==> src/rtl/m_sel_pkg.sv <==
`default_nettype none
// ============================================================================
//  Module      : m_sel_pkg
//  Description : Shared constants and helpers for the priority selector family.
//  Revision    : 1.0 - initial release
// ============================================================================
package m_sel_pkg;

    // Arbitration mode encodings
    localparam int MODE_FIXED = 0;
    localparam int MODE_RR    = 1;

    // Index width that never collapses to zero bits, even for tiny N
    function automatic int idx_width(input int n);
        return (n <= 2) ? 1 : $clog2(n);
    endfunction

endpackage
`default_nettype wire

==> src/rtl/m_prio_arb.sv <==
`default_nettype none
// ============================================================================
//  Module      : m_prio_arb
//  Description : Combinational rotating-priority search. The first requester
//                found scanning upward from i_ptr (with wrap) wins. Tying
//                i_ptr to zero gives plain lowest-index-wins priority.
//  Revision    : 1.0 - initial release
// ============================================================================
module m_prio_arb
    import m_sel_pkg::*;
#(
    parameter int N  = 4,
    parameter int CW = idx_width(N)
) (
    input  logic [N-1:0]  i_req,
    input  logic [CW-1:0] i_ptr,
    output logic [N-1:0]  o_gnt,
    output logic [CW-1:0] o_idx
);

    logic w_found;
    int   w_cand;

    // Scan N candidates starting at the pointer; first request found wins
    always_comb begin
        o_gnt   = '0;
        o_idx   = '0;
        w_found = 1'b0;
        w_cand  = 0;
        for (int k = 0; k < N; k++) begin
            w_cand = int'(i_ptr) + k;
            if (w_cand >= N) begin
                w_cand = w_cand - N;
            end
            if (!w_found && i_req[w_cand]) begin
                w_found        = 1'b1;
                o_gnt[w_cand]  = 1'b1;
                o_idx          = CW'(w_cand);
            end
        end
    end

endmodule
`default_nettype wire

==> src/rtl/m_prio_sel.sv <==
`default_nettype none
// ============================================================================
//  Module      : m_prio_sel
//  Description : N-channel, W-bit priority selector with a registered output
//                stage and valid/ready handshake. Fixed-priority or
//                round-robin arbitration chosen at elaboration time.
//  Revision    : 1.0 - initial release
// ============================================================================
module m_prio_sel
    import m_sel_pkg::*;
#(
    parameter  int N    = 4,
    parameter  int W    = 8,
    parameter  int MODE = MODE_FIXED,
    localparam int CW   = idx_width(N)
) (
    input  logic           clk,
    input  logic           rst_n,
    input  logic [N-1:0]   in_valid,
    input  logic [N*W-1:0] in_data,
    output logic [N-1:0]   in_ready,
    output logic           out_valid,
    input  logic           out_ready,
    output logic [W-1:0]   out_data,
    output logic [CW-1:0]  out_chan
);

    logic           r_out_valid;
    logic [W-1:0]   r_out_data;
    logic [CW-1:0]  r_out_chan;

    logic           w_out_valid_nxt;
    logic [W-1:0]   w_out_data_nxt;
    logic [CW-1:0]  w_out_chan_nxt;

    logic [N-1:0]   w_gnt;
    logic [CW-1:0]  w_idx;
    logic [CW-1:0]  w_ptr;
    logic           w_load;
    logic [W-1:0]   w_sel_data;

    // A new word is taken whenever the output slot is empty or draining
    assign w_load = (~r_out_valid | out_ready) & (|in_valid);

    // Grant goes out only on a load; held low while reset is asserted
    always_comb begin
        in_ready = '0;
        if (w_load && rst_n) begin
            in_ready = w_gnt;
        end
    end

    m_prio_arb #(
        .N  (N),
        .CW (CW)
    ) u_arb (
        .i_req (in_valid),
        .i_ptr (w_ptr),
        .o_gnt (w_gnt),
        .o_idx (w_idx)
    );

    generate
        if (MODE == MODE_RR) begin : g_rr
            logic [CW-1:0] r_ptr;
            logic [CW-1:0] w_ptr_nxt;

            // Pointer moves just past the last granted channel
            always_comb begin
                w_ptr_nxt = r_ptr;
                if (w_load) begin
                    w_ptr_nxt = (w_idx == CW'(N - 1)) ? '0 : w_idx + 1'b1;
                end
            end

            // Round-robin pointer register
            always_ff @(posedge clk or negedge rst_n) begin
                if (!rst_n) begin
                    r_ptr <= '0;
                end else begin
                    r_ptr <= w_ptr_nxt;
                end
            end

            assign w_ptr = r_ptr;
        end else begin : g_fixed
            assign w_ptr = '0;
        end
    endgenerate

    // One-hot grant selects the winning channel's word
    always_comb begin
        w_sel_data = '0;
        for (int i = 0; i < N; i++) begin
            if (w_gnt[i]) begin
                w_sel_data = in_data[i*W +: W];
            end
        end
    end

    // Output slot: load, drain, or hold; data/chan keep last word when idle
    always_comb begin
        w_out_valid_nxt = r_out_valid;
        w_out_data_nxt  = r_out_data;
        w_out_chan_nxt  = r_out_chan;
        if (w_load) begin
            w_out_valid_nxt = 1'b1;
            w_out_data_nxt  = w_sel_data;
            w_out_chan_nxt  = w_idx;
        end else if (out_ready) begin
            w_out_valid_nxt = 1'b0;
        end
    end

    // Output register; a pending word is dropped by reset
    always_ff @(posedge clk or negedge rst_n) begin
        if (!rst_n) begin
            r_out_valid <= 1'b0;
            r_out_data  <= '0;
            r_out_chan  <= '0;
        end else begin
            r_out_valid <= w_out_valid_nxt;
            r_out_data  <= w_out_data_nxt;
            r_out_chan  <= w_out_chan_nxt;
        end
    end

    assign out_valid = r_out_valid;
    assign out_data  = r_out_data;
    assign out_chan  = r_out_chan;

endmodule
`default_nettype wire

==> config.mk <==
export PLATFORM = ihp-sg13g2
export DESIGN_NAME = m_prio_sel
export DESIGN_NICKNAME = d
export VERILOG_FILES = /design/src/rtl/m_sel_pkg.sv /design/src/rtl/m_prio_arb.sv /design/src/rtl/m_prio_sel.sv
export SDC_FILE = /design/constraint.sdc
export NUM_CORES = 1
export LEC_CHECK = 0
export BUFFER_PORTS_ARGS = -buffer_cell sg13g2_buf_4
export CAP_MARGIN = 20
export CORE_AREA = 18 18 81 84
export CTS_CLUSTER_DIAMETER = 200
export CTS_CLUSTER_SIZE = 4
export DETAILED_ROUTE_END_ITERATION = 12
export DIE_AREA = 0 0 99 102
export MAX_ROUTING_LAYER = Metal4
export SLEW_MARGIN = 20
export SYNTH_ARGS = -nofsm -noshare
export SYNTH_HDL_FRONTEND = slang
export SYNTH_SLANG_ARGS = --single-unit
==> constraint.sdc <==
create_clock -name clk -period 1.45 [get_ports clk]
set_clock_uncertainty 0.1 [all_clocks]
set_input_delay 0.2175 -clock clk [delete_from_list [all_inputs] [get_ports clk]]
set_output_delay 0.2175 -clock clk [all_outputs]
set_load 0.01 [all_outputs]
==> summary.txt, run 1 <==
Placement
  • Final GP Congestion: 0.6323
  • # port buffers: 53
  • HPWL Detailed: 3.502 mm

GRT
  • Initial antenna violation count: 0
  • Largest net degree at the start of global routing: 9
  • Vias in the first global route: 949
  • Total global routing overflow: 0
  • First-pass GRT wire length: 6.292 mm
  • Total track usage: 8.078%

Worst setup path
  • CP Launch Point: out_valid
  • Crit end category: output pin
  • WP data arrival: 0.88 ns
  • Reg2reg start: out_valid
  • Critical-path top delay cell: dfrbpq_1
  • WP data required: 1.13 ns
  • Startpoint Class: flop
  • Ordered cell list for the critical path: nand2_1, nand2_1, nor3_1, buf_4
  • Crit-path max cell delay: 0.22 ns
  • CP max FO: 4
  • Crit path kind: reg -> out
  • Critical Path Most Common Cell: nand2_1
  • FF-to-FF path depth: 4

Die
  • Chip height: 102 um
  • Chip Width: 99 um
  • Boundary Pins: 54
  • Core area: 0.004010 mm2
  • Initial core utilization: 32.40%
  • Row count: 17
  • Die area: 0.01010 mm2
  • Well tap count: 0

Cells and area
  • Area Overhead vs Synth: 62.43%
  • Post-layout util: 52.62%
  • Share of cells above drive strength 1: 36.71%
  • Nets@finish: 198
  • Ant diodes: 0
  • Commonest cells after routing, fill and taps aside: buf_4, a21oi_1, buf_1
  • Commonest non-fill, non-tap cell in the layout: buf_4

Detailed routing
  • Drt pass-1 iters: 4
  • Via density: 5.367
  • Routed WL: 4.038 mm
  • Wirelength per Cell: 25.56 um
  • Post-route ant nets: 0
  • DR iter-0 viols: 23
  • # DRC: 0
  • Via Count: 848

CTS
  • Setup Buffers After CTS: 0
  • CTS tree: built
  • CTS Buffer Depth: 2
  • Num CTS Buffers: 3
  • H-tree Lvls: 1
  • Worst-path clk slew: 0.07 ns
  • Clock root buffer: buf_2
  • Hold Buf Count CTS: 0
  • Cts repair resizes: 0
  • Clock Sinks: 11
  • Worst skew pair latency: 0.17 ns

STA
  • Worst slew pin tran: 0.2491 ns
  • Slew HR: 90.06%
  • Hold Vio Cnt, Final: 0
  • Max-slew violation count: 0
  • Fmax: 838.5 MHz
  • Minimum hold slack: 0.1420 ns
  • Max-fanout violation count: 0
  • RSZ-0062 raised after global routing: no
  • Final min period: 1.193 ns
  • Setup_tns: 0 ns
  • Fin crit share: 82.25%
  • Count of final setup violators: 0

Yosys
  • Syn_area_per_cell: 13.67 um2
  • Distinct cells, synth: 17
  • Share of the synthesized area in the top cell type: 41.49%
  • Synth area leader: dfrbpq_1
  • Seq/Total Area, Yosys: 41.49%
  • Synthesized flop and latch total: 11
  • Syn Inst Count: 95
  • Cell area after synthesis: 0.001299 mm2
  • Synthesis Warnings: 1
  • Synth top area cells: dfrbpq_1, a21oi_1, a22oi_1, o21ai_1, nand2_1
  • Synth Net Count: 134

Worst hold path
  • Worst hold path class: in -> async

Power
  • VDD IR max: 3.173 mV
  • Pleak: 134.6 nW
  • Power Total: 0.7464 mW
  • Power Density: 353.7 mW/mm2

Run status
  • Outcome: complete, no violations

Job
  • Max-cap viol count: 0
-- per-layer routing --
| metal | vias to the layer above | GRT usage (%) | share of wire [%] | wire (um) |
|---|---|---|---|---|
| Metal1 | 464 | - | - | - |
| Metal2 | 379 | 14.10 | 51 | 2076 |
| Metal3 | 5 | 9.699 | 48 | 1950 |
| Metal4 | 0 | 0 | 0.30 | 12 |
| Metal5 | - | - | 0 | 0 |
-- where the power goes --
group          internal, mW  switching [mW]
combinational         0.112          0.0769
clock                0.0435          0.0647
sequential            0.436          0.0131
-- worst max-delay path, delay by kind of cell (launching register included) --
family / cells / cell delay [ns]
and+or+nand+nor: 3 / 0.35
buffers and inverters: 1 / 0.14
DFF: 1 / 0.22
-- path summary, 6_finish.rpt --
check / endpoint / slack [ns]
max: in_ready[1] / 0.26
max in group asynchronous: out_data[5] / 0.79
min: out_data[6] / 0.14
min reg2reg: out_data[2] / 0.21
min in group clk: out_data[7] / 0.16
max reg2reg: out_data[4] / 0.56
-- logic make-up (layout without fill, tap and decap cells) --
family | count (synthesis) | in the layout | share of synthesized area (%)
AO/OA/AOI/OAI | 37 | 37 | 27.49
AND/OR/NAND/NOR | 35 | 35 | 22.49
flip-flops | 11 | 11 | 41.49
buffers and inverters | 12 | 75 | 8.522
-- state kept, by name (all words and copies together) (netlist names) --
name / cells
out_valid: 1
out_chan: 2
out_data: 8
-- stage by stage --
step / std cells / area [um2] / setup slack (ns)
after floorplan: 95 / 1299 / 0.3397
after global placement: 154 / 2077 / 0.2820
after detailed placement: 154 / 2077 / 0.2761
after CTS: 158 / 2110 / 0.2585
after global routing: 158 / 2110 / 0.1923
final: 158 / 2110 / 0.2573
-- Yosys cell counts, drive strengths merged --
library cell   n
a21oi         19
dfrbpq        11
nand2         11
nor2          10
a22oi          9
o21ai          9
nand2b         8
buf            6
inv            6
nor3           3
and3           1
nor4           1
or2            1
-- cell type report --
type | count | area [um2]
clock buffer | 3 | 27.22
clock inverter | 1 | 5.443
fill | 245 | 1900
inverter | 6 | 32.66
multi-input combinational | 72 | 649.6
sequential | 11 | 538.9
timing repair buffer | 65 | 856.4
Power figures use the tool's default switching activity.
==> inputs of run 2 (changes only) <==
==> constraint.sdc (replaced) <==
create_clock -name clk -period 1.1 [get_ports clk]
set_clock_uncertainty 0.1 [all_clocks]
set_input_delay 0.165 -clock clk [delete_from_list [all_inputs] [get_ports clk]]
set_output_delay 0.165 -clock clk [all_outputs]
set_load 0.01 [all_outputs]
==> summary.txt, run 2 (synthesized netlist as in run 1, its figures left out) <==
STA
  • Max-fanout violation count: 0 (unchanged)
  • Count of final setup violators: 0 (unchanged)
  • Minimum hold slack: 0.09026 ns (was 0.1420 ns)
  • Slew HR: 90.30% (was 90.06%)
  • Max-slew violation count: 0 (unchanged)
  • Setup_tns: 0 ns (unchanged)
  • Fin crit share: 95.77%
  • Setup ws final: 0.04652 ns (was 0.2573 ns)
  • Hold Vio Cnt, Final: 0 (unchanged)
  • Fmax: 949.2 MHz
  • Final min period: 1.053 ns
  • Worst slew pin tran: 0.2433 ns (was 0.2491 ns)

Placement
  • Dpl cells: 154 (unchanged)
  • Dpl cell area: 0.002081 mm2 (was 0.002077 mm2)
  • Dpl ws: 0.01536 ns (was 0.2761 ns)
  • # port buffers: 53 (unchanged)
  • Final GP Congestion: 0.6318 (was 0.6323)
  • HPWL Detailed: 3.410 mm (was 3.502 mm)

CTS
  • H-tree Lvls: 1 (unchanged)
  • Clock Sinks: 11 (unchanged)
  • Hold Buf Count CTS: 0 (unchanged)
  • Num CTS Buffers: 3 (unchanged)
  • CTS Buffer Depth: 2 (unchanged)
  • Worst-path clk slew: 0.06 ns (was 0.07 ns)
  • Worst skew pair latency: 0.17 ns (about the same)
  • CTS tree: built (unchanged)
  • Clock root buffer: buf_2 (unchanged)

Worst setup path
  • WP data required: 0.83 ns (was 1.13 ns)
  • Crit end category: output pin (unchanged)
  • Crit path kind: in -> out (was reg -> out)
  • CP max FO: 8 (was 4)
  • FF-to-FF path depth: 5 (was 4)
  • Reg2reg start: out_valid (unchanged)
  • WP data arrival: 0.79 ns (was 0.88 ns)
  • Worst R2R Setup Slack: 0.16 ns (was 0.56 ns)
  • R2r endpoint: out_chan[0] (was out_data[4])
  • Startpoint Class: primary input (was flop)

Die
  • Row count: 17 (unchanged)
  • Initial core utilization: 32.40% (unchanged)
  • Chip Width: 99 um (unchanged)
  • Core area: 0.004010 mm2 (unchanged)
  • Boundary Pins: 54 (unchanged)
  • Chip height: 102 um (unchanged)
  • Die area: 0.01010 mm2 (unchanged)
  • Well tap count: 0 (unchanged)

Cells and area
  • Area Overhead vs Synth: 66.20% (was 62.43%)
  • Post-layout util: 53.85% (was 52.62%)
  • Commonest cells after routing, fill and taps aside: buf_4, a21oi_1, buf_1 (unchanged)
  • Post-route cell area: 0.002159 mm2 (was 0.002110 mm2)
  • Nets@finish: 202 (was 198)
  • Ant diodes: 0 (unchanged)
  • Largest register FFs: 8 (unchanged)
  • Share of cells above drive strength 1: 39.51% (was 36.71%)
  • Final std cells w/o fill: 162 (was 158)
  • Commonest non-fill, non-tap cell in the layout: buf_4 (unchanged)

GRT
  • Total track usage: 7.559% (was 8.078%)
  • Initial antenna violation count: 0 (unchanged)
  • GR Util Metal3: 8.807% (was 9.699%)
  • Largest net degree at the start of global routing: 9 (unchanged)
  • Grt Metal4 use: 0% (unchanged)
  • GRT busiest layer: Metal2 (unchanged)
  • First-pass GRT wire length: 5.968 mm (was 6.292 mm)
  • GR Util Metal2: 13.54% (was 14.10%)
  • Total global routing overflow: 0 (unchanged)
  • Vias in the first global route: 931 (was 949)

Detailed routing
  • Via density: 5.296 (was 5.367)
  • Via Count: 858 (was 848)
  • Wirelength per Cell: 24.63 um (was 25.56 um)
  • # DRC: 0 (unchanged)
  • Drt pass-1 iters: 5 (was 4)
  • Post-route ant nets: 0 (unchanged)
  • DR iter-0 viols: 24 (was 23)
  • Routed WL: 3.990 mm (was 4.038 mm)

Power
  • VDD IR max: 1.151 mV (was 3.173 mV)
  • Power Density: 455.9 mW/mm2 (was 353.7 mW/mm2)
  • Pleak: 133.9 nW (was 134.6 nW)
  • Power Total: 0.9844 mW (was 0.7464 mW)

Run status
  • Outcome: complete, no violations (unchanged)

Worst hold path
  • Worst hold path class: in -> async (unchanged)

Job
  • Max-cap viol count: 0 (unchanged)
[run 2: cell count changes in the layout (fill, tap and decap cells not counted)]
cell / delta
nand2_1: -2
buf_1: +2
buf_2: +2
dfrbpq_1: -1
dfrbpq_2: +1
nor3_1: -1
nand2_2: +2
nor3_2: +1
[run 2: final cells by class]
cell class	instances	area [um2]
clock inverter	1	5.443
sequential	11	540.7
multi-input combinational	72	664.1
fill	235	1851
inverter	6	32.66
timing repair buffer	69	889.1
clock buffer	3	27.22
[run 2: worst max path at each step]
stage / from / endpoint / slack [ns] / cells after the start
2_1_floorplan: in_valid[0] / in_ready[3] / 0.09 / 4
3_3_place_gp: in_valid[2] / out_chan[0] / 0.05 / 6
5_1_grt: out_valid / in_ready[1] / -0.006 / 4
3_5_place_dp: in_valid[2] / out_chan[0] / 0.02 / 6
6_report: in_valid[0] / in_ready[3] / 0.05 / 5
4_1_cts: out_valid / in_ready[2] / -0.01 / 4
[run 2: worst max-delay path, cell delays in order]
cell	delay [ns]
buf_4	0.08
or2_1	0.12
nor3_2	0.15
and3_1	0.17
buf_4	0.10
[run 2: power breakdown]
part	internal (mW)	switching [mW]
Combinational	0.150	0.101
Sequential	0.576	0.0172
Clock	0.0572	0.0825
[run 2: routing by layer]
metal | vias to the layer above | wire length [um]
Metal4 | 0 | 49
Metal2 | 372 | 2114
Metal3 | 15 | 1826
Metal5 | - | 0
Metal1 | 471 | -
[run 2: repair_timing]
item / in CTS / in global routing
gates resized for setup: 0 / 4
setup endpoints to repair: 1 / 4
setup buffers: 0 / 4
pin swaps: 0 / 2
==> inputs of run 3 (changes only) <==
--- a/config.mk
+++ b/config.mk
@@ -13,6 +13,7 @@
 export DETAILED_ROUTE_END_ITERATION = 12
 export DIE_AREA = 0 0 99 102
 export MAX_ROUTING_LAYER = Metal4
+export REMOVE_ABC_BUFFERS = 1
 export SLEW_MARGIN = 20
 export SYNTH_ARGS = -nofsm -noshare
 export SYNTH_HDL_FRONTEND = slang
==> summary.txt, run 3 (synthesized netlist as in run 1, its figures left out) <==
STA
  • Final min period: 1.027 ns (was 1.053 ns)
  • Slew HR: 92.87% (was 90.30%)
  • Max-slew violation count: 0 (unchanged)
  • Fin crit share: 93.35% (was 95.77%)
  • Max-fanout violation count: 0 (unchanged)
  • RSZ-0062 raised after global routing: no
  • Count of final setup violators: 0 (unchanged)
  • Fmax: 973.8 MHz (was 949.2 MHz)
  • Hold Vio Cnt, Final: 0 (unchanged)
  • Worst slew pin tran: 0.1788 ns (was 0.2433 ns)
  • Setup_tns: 0 ns (unchanged)

CTS
  • H-tree Lvls: 1 (unchanged)
  • Worst skew pair latency: 0.18 ns (was 0.17 ns)
  • Num CTS Buffers: 3 (unchanged)
  • CTS Buffer Depth: 2 (unchanged)
  • Hold Buf Count CTS: 0 (unchanged)
  • CTS tree: built (unchanged)
  • Worst-path clk slew: 0.08 ns (was 0.06 ns)
  • Clock root buffer: buf_2 (unchanged)
  • Clock Sinks: 11 (unchanged)

Power
  • Sequential power share: 59.2% (was 60.3%)
  • Clock Power Share: 15.3% (was 14.2%)
  • Power Density: 457.4 mW/mm2 (was 455.9 mW/mm2)
  • Logic pwr share: 25.5% (about the same)
  • Power Total: 0.9985 mW (was 0.9844 mW)
  • Sw Share: 21.46% (was 20.41%)
  • Pleak: 133.2 nW (was 133.9 nW)
  • VDD IR max: 4.253 mV (was 1.151 mV)
  • Internal power: 0.7841 mW (was 0.7834 mW)
  • NetSw: 0.2143 mW (was 0.2009 mW)

Die
  • Chip Width: 99 um (unchanged)
  • Core area: 0.004010 mm2 (unchanged)
  • Well tap count: 0 (unchanged)
  • Die area: 0.01010 mm2 (unchanged)
  • Initial core utilization: 32.40% (unchanged)
  • Boundary Pins: 54 (unchanged)
  • Row count: 17 (unchanged)
  • Chip height: 102 um (unchanged)

GRT
  • Vias in the first global route: 925 (was 931)
  • Largest net degree at the start of global routing: 9 (unchanged)
  • Total global routing overflow: 0 (unchanged)
  • First-pass GRT wire length: 6.048 mm (was 5.968 mm)
  • Total track usage: 7.559% (unchanged)
  • Initial antenna violation count: 0 (unchanged)

Detailed routing
  • DR iter-0 viols: 55 (was 24)
  • Via density: 5.280 (was 5.296)
  • Post-route ant nets: 0 (unchanged)
  • Wirelength per Cell: 24.78 um (was 24.63 um)
  • Drt pass-1 iters: 4 (was 5)
  • Routed WL: 3.990 mm (unchanged)
  • Via Count: 850 (was 858)
  • # DRC: 0 (unchanged)

Cells and area
  • Nets@finish: 201 (was 202)
  • Final std cells w/o fill: 161 (was 162)
  • Ant diodes: 0 (unchanged)
  • Largest register FFs: 8 (unchanged)
  • Area Overhead vs Synth: 68.02% (was 66.20%)
  • Post-route cell area: 0.002183 mm2 (was 0.002159 mm2)
  • Commonest non-fill, non-tap cell in the layout: buf_4 (unchanged)
  • Post-layout util: 54.43% (was 53.85%)
  • Share of cells above drive strength 1: 40.37% (was 39.51%)
  • Commonest cells after routing, fill and taps aside: buf_4, a21oi_1, buf_1 (unchanged)

Placement
  • Dpl cells: 156 (was 154)
  • # port buffers: 53 (unchanged)
  • Final GP Congestion: 0.6366 (was 0.6318)
  • HPWL Detailed: 3.387 mm (was 3.410 mm)
  • Dpl cell area: 0.002108 mm2 (was 0.002081 mm2)

Run status
  • Outcome: complete, no violations (unchanged)

Worst setup path
  • Crit-path max cell delay: 0.22 ns (was 0.17 ns)
  • Reg2reg start: out_valid (unchanged)
  • CP Launch Point: out_valid (was in_valid[0])
  • Critical Path Most Common Cell: nand2_2 (was buf_4)
  • Startpoint Class: flop (was primary input)
  • CP max FO: 4 (was 8)
  • WP data required: 0.83 ns (about the same)
  • Crit path kind: reg -> out (was in -> out)
  • WP data arrival: 0.76 ns (was 0.79 ns)
  • FF-to-FF path depth: 4 (was 5)
  • Ordered cell list for the critical path: nand2_2, nand2_2, nor3_2, buf_4 (was buf_4, or2_1, nor3_2, and3_1, buf_4)
  • Critical-path top delay cell: dfrbpq_2 (was and3_1)
  • Crit end category: output pin (unchanged)

Job
  • Max-cap viol count: 0 (unchanged)

Worst hold path
  • Worst hold path class: in -> async (unchanged)
==> run 3: path summary, 6_finish.rpt <==
| path | end | slack (ns) |
|---|---|---|
| worst max-delay path | in_ready[2] | 0.07 |
| worst min-delay path | out_data[5] | 0.1 |
| worst max register to register | out_data[2] | 0.26 |
| worst min register to register | out_chan[1] | 0.21 |
| max in group asynchronous | out_data[2] | 0.55 |
| min in group clk | out_data[5] | 0.10 |
==> run 3: repair_timing <==
item / CTS / global route
pin swaps: 0 / 0
gates cloned: 0 / 0
setup buffers: 0 / 1
gates resized for setup: 3 / 3
endpoints found under the setup margin: 2 / 4
==> run 3: layer usage <==
metal   routed length (um)  global-route usage, %  share of wire (%)  vias up
Metal3                2043                  9.402                 51        8
Metal5                   0                      -                  0        -
Metal4                  35                      0               0.88        0
Metal2                1911                  12.79                 48      372
Metal1                   -                      -                  -      470
==> run 3: through the flow <==
| step | hold slack, ns | setup WS, ns |
|---|---|---|
| 3_3_place_gp | 0.1912 | 0.004073 |
| 5_1_grt | 0.08409 | 0.003334 |
| 3_5_place_dp | 0.1835 | -0.0007446 |
| 6_report | 0.09662 | 0.07312 |
| 2_1_floorplan | 0.1620 | 0.1366 |
| 4_1_cts | 0.09315 | 0.001304 |
==> run 3: area by class of cell <==
| cell class | instances | area [um2] |
|---|---|---|
| Clock inverter | 1 | 5.443 |
| Timing Repair Buffer | 68 | 894.5 |
| Multi-Input combinational cell | 72 | 682.2 |
| Inverter | 6 | 32.66 |
| Clock buffer | 3 | 27.22 |
| Fill cell | 228 | 1827 |
| Sequential cell | 11 | 540.7 |
==> run 3: critical path: cells and delay by family (launching register included) <==
family	cells	cell delay (ns)
simple gates	3	0.25
flops	1	0.22
buf+inv	1	0.12
==> run 3: power by group through the flow <==
| stage | sequential (mW) | clock, mW | combinational, mW |
|---|---|---|---|
| CTS | 0.591 | 0.157 | 0.256 |
| floorplan | 0.607 | 0 | 0.0616 |
| global route | 0.593 | 0.171 | 0.281 |
| finish | 0.591 | 0.153 | 0.255 |
| detailed placement | 0.600 | 0 | 0.253 |
| global placement | 0.600 | 0 | 0.250 |
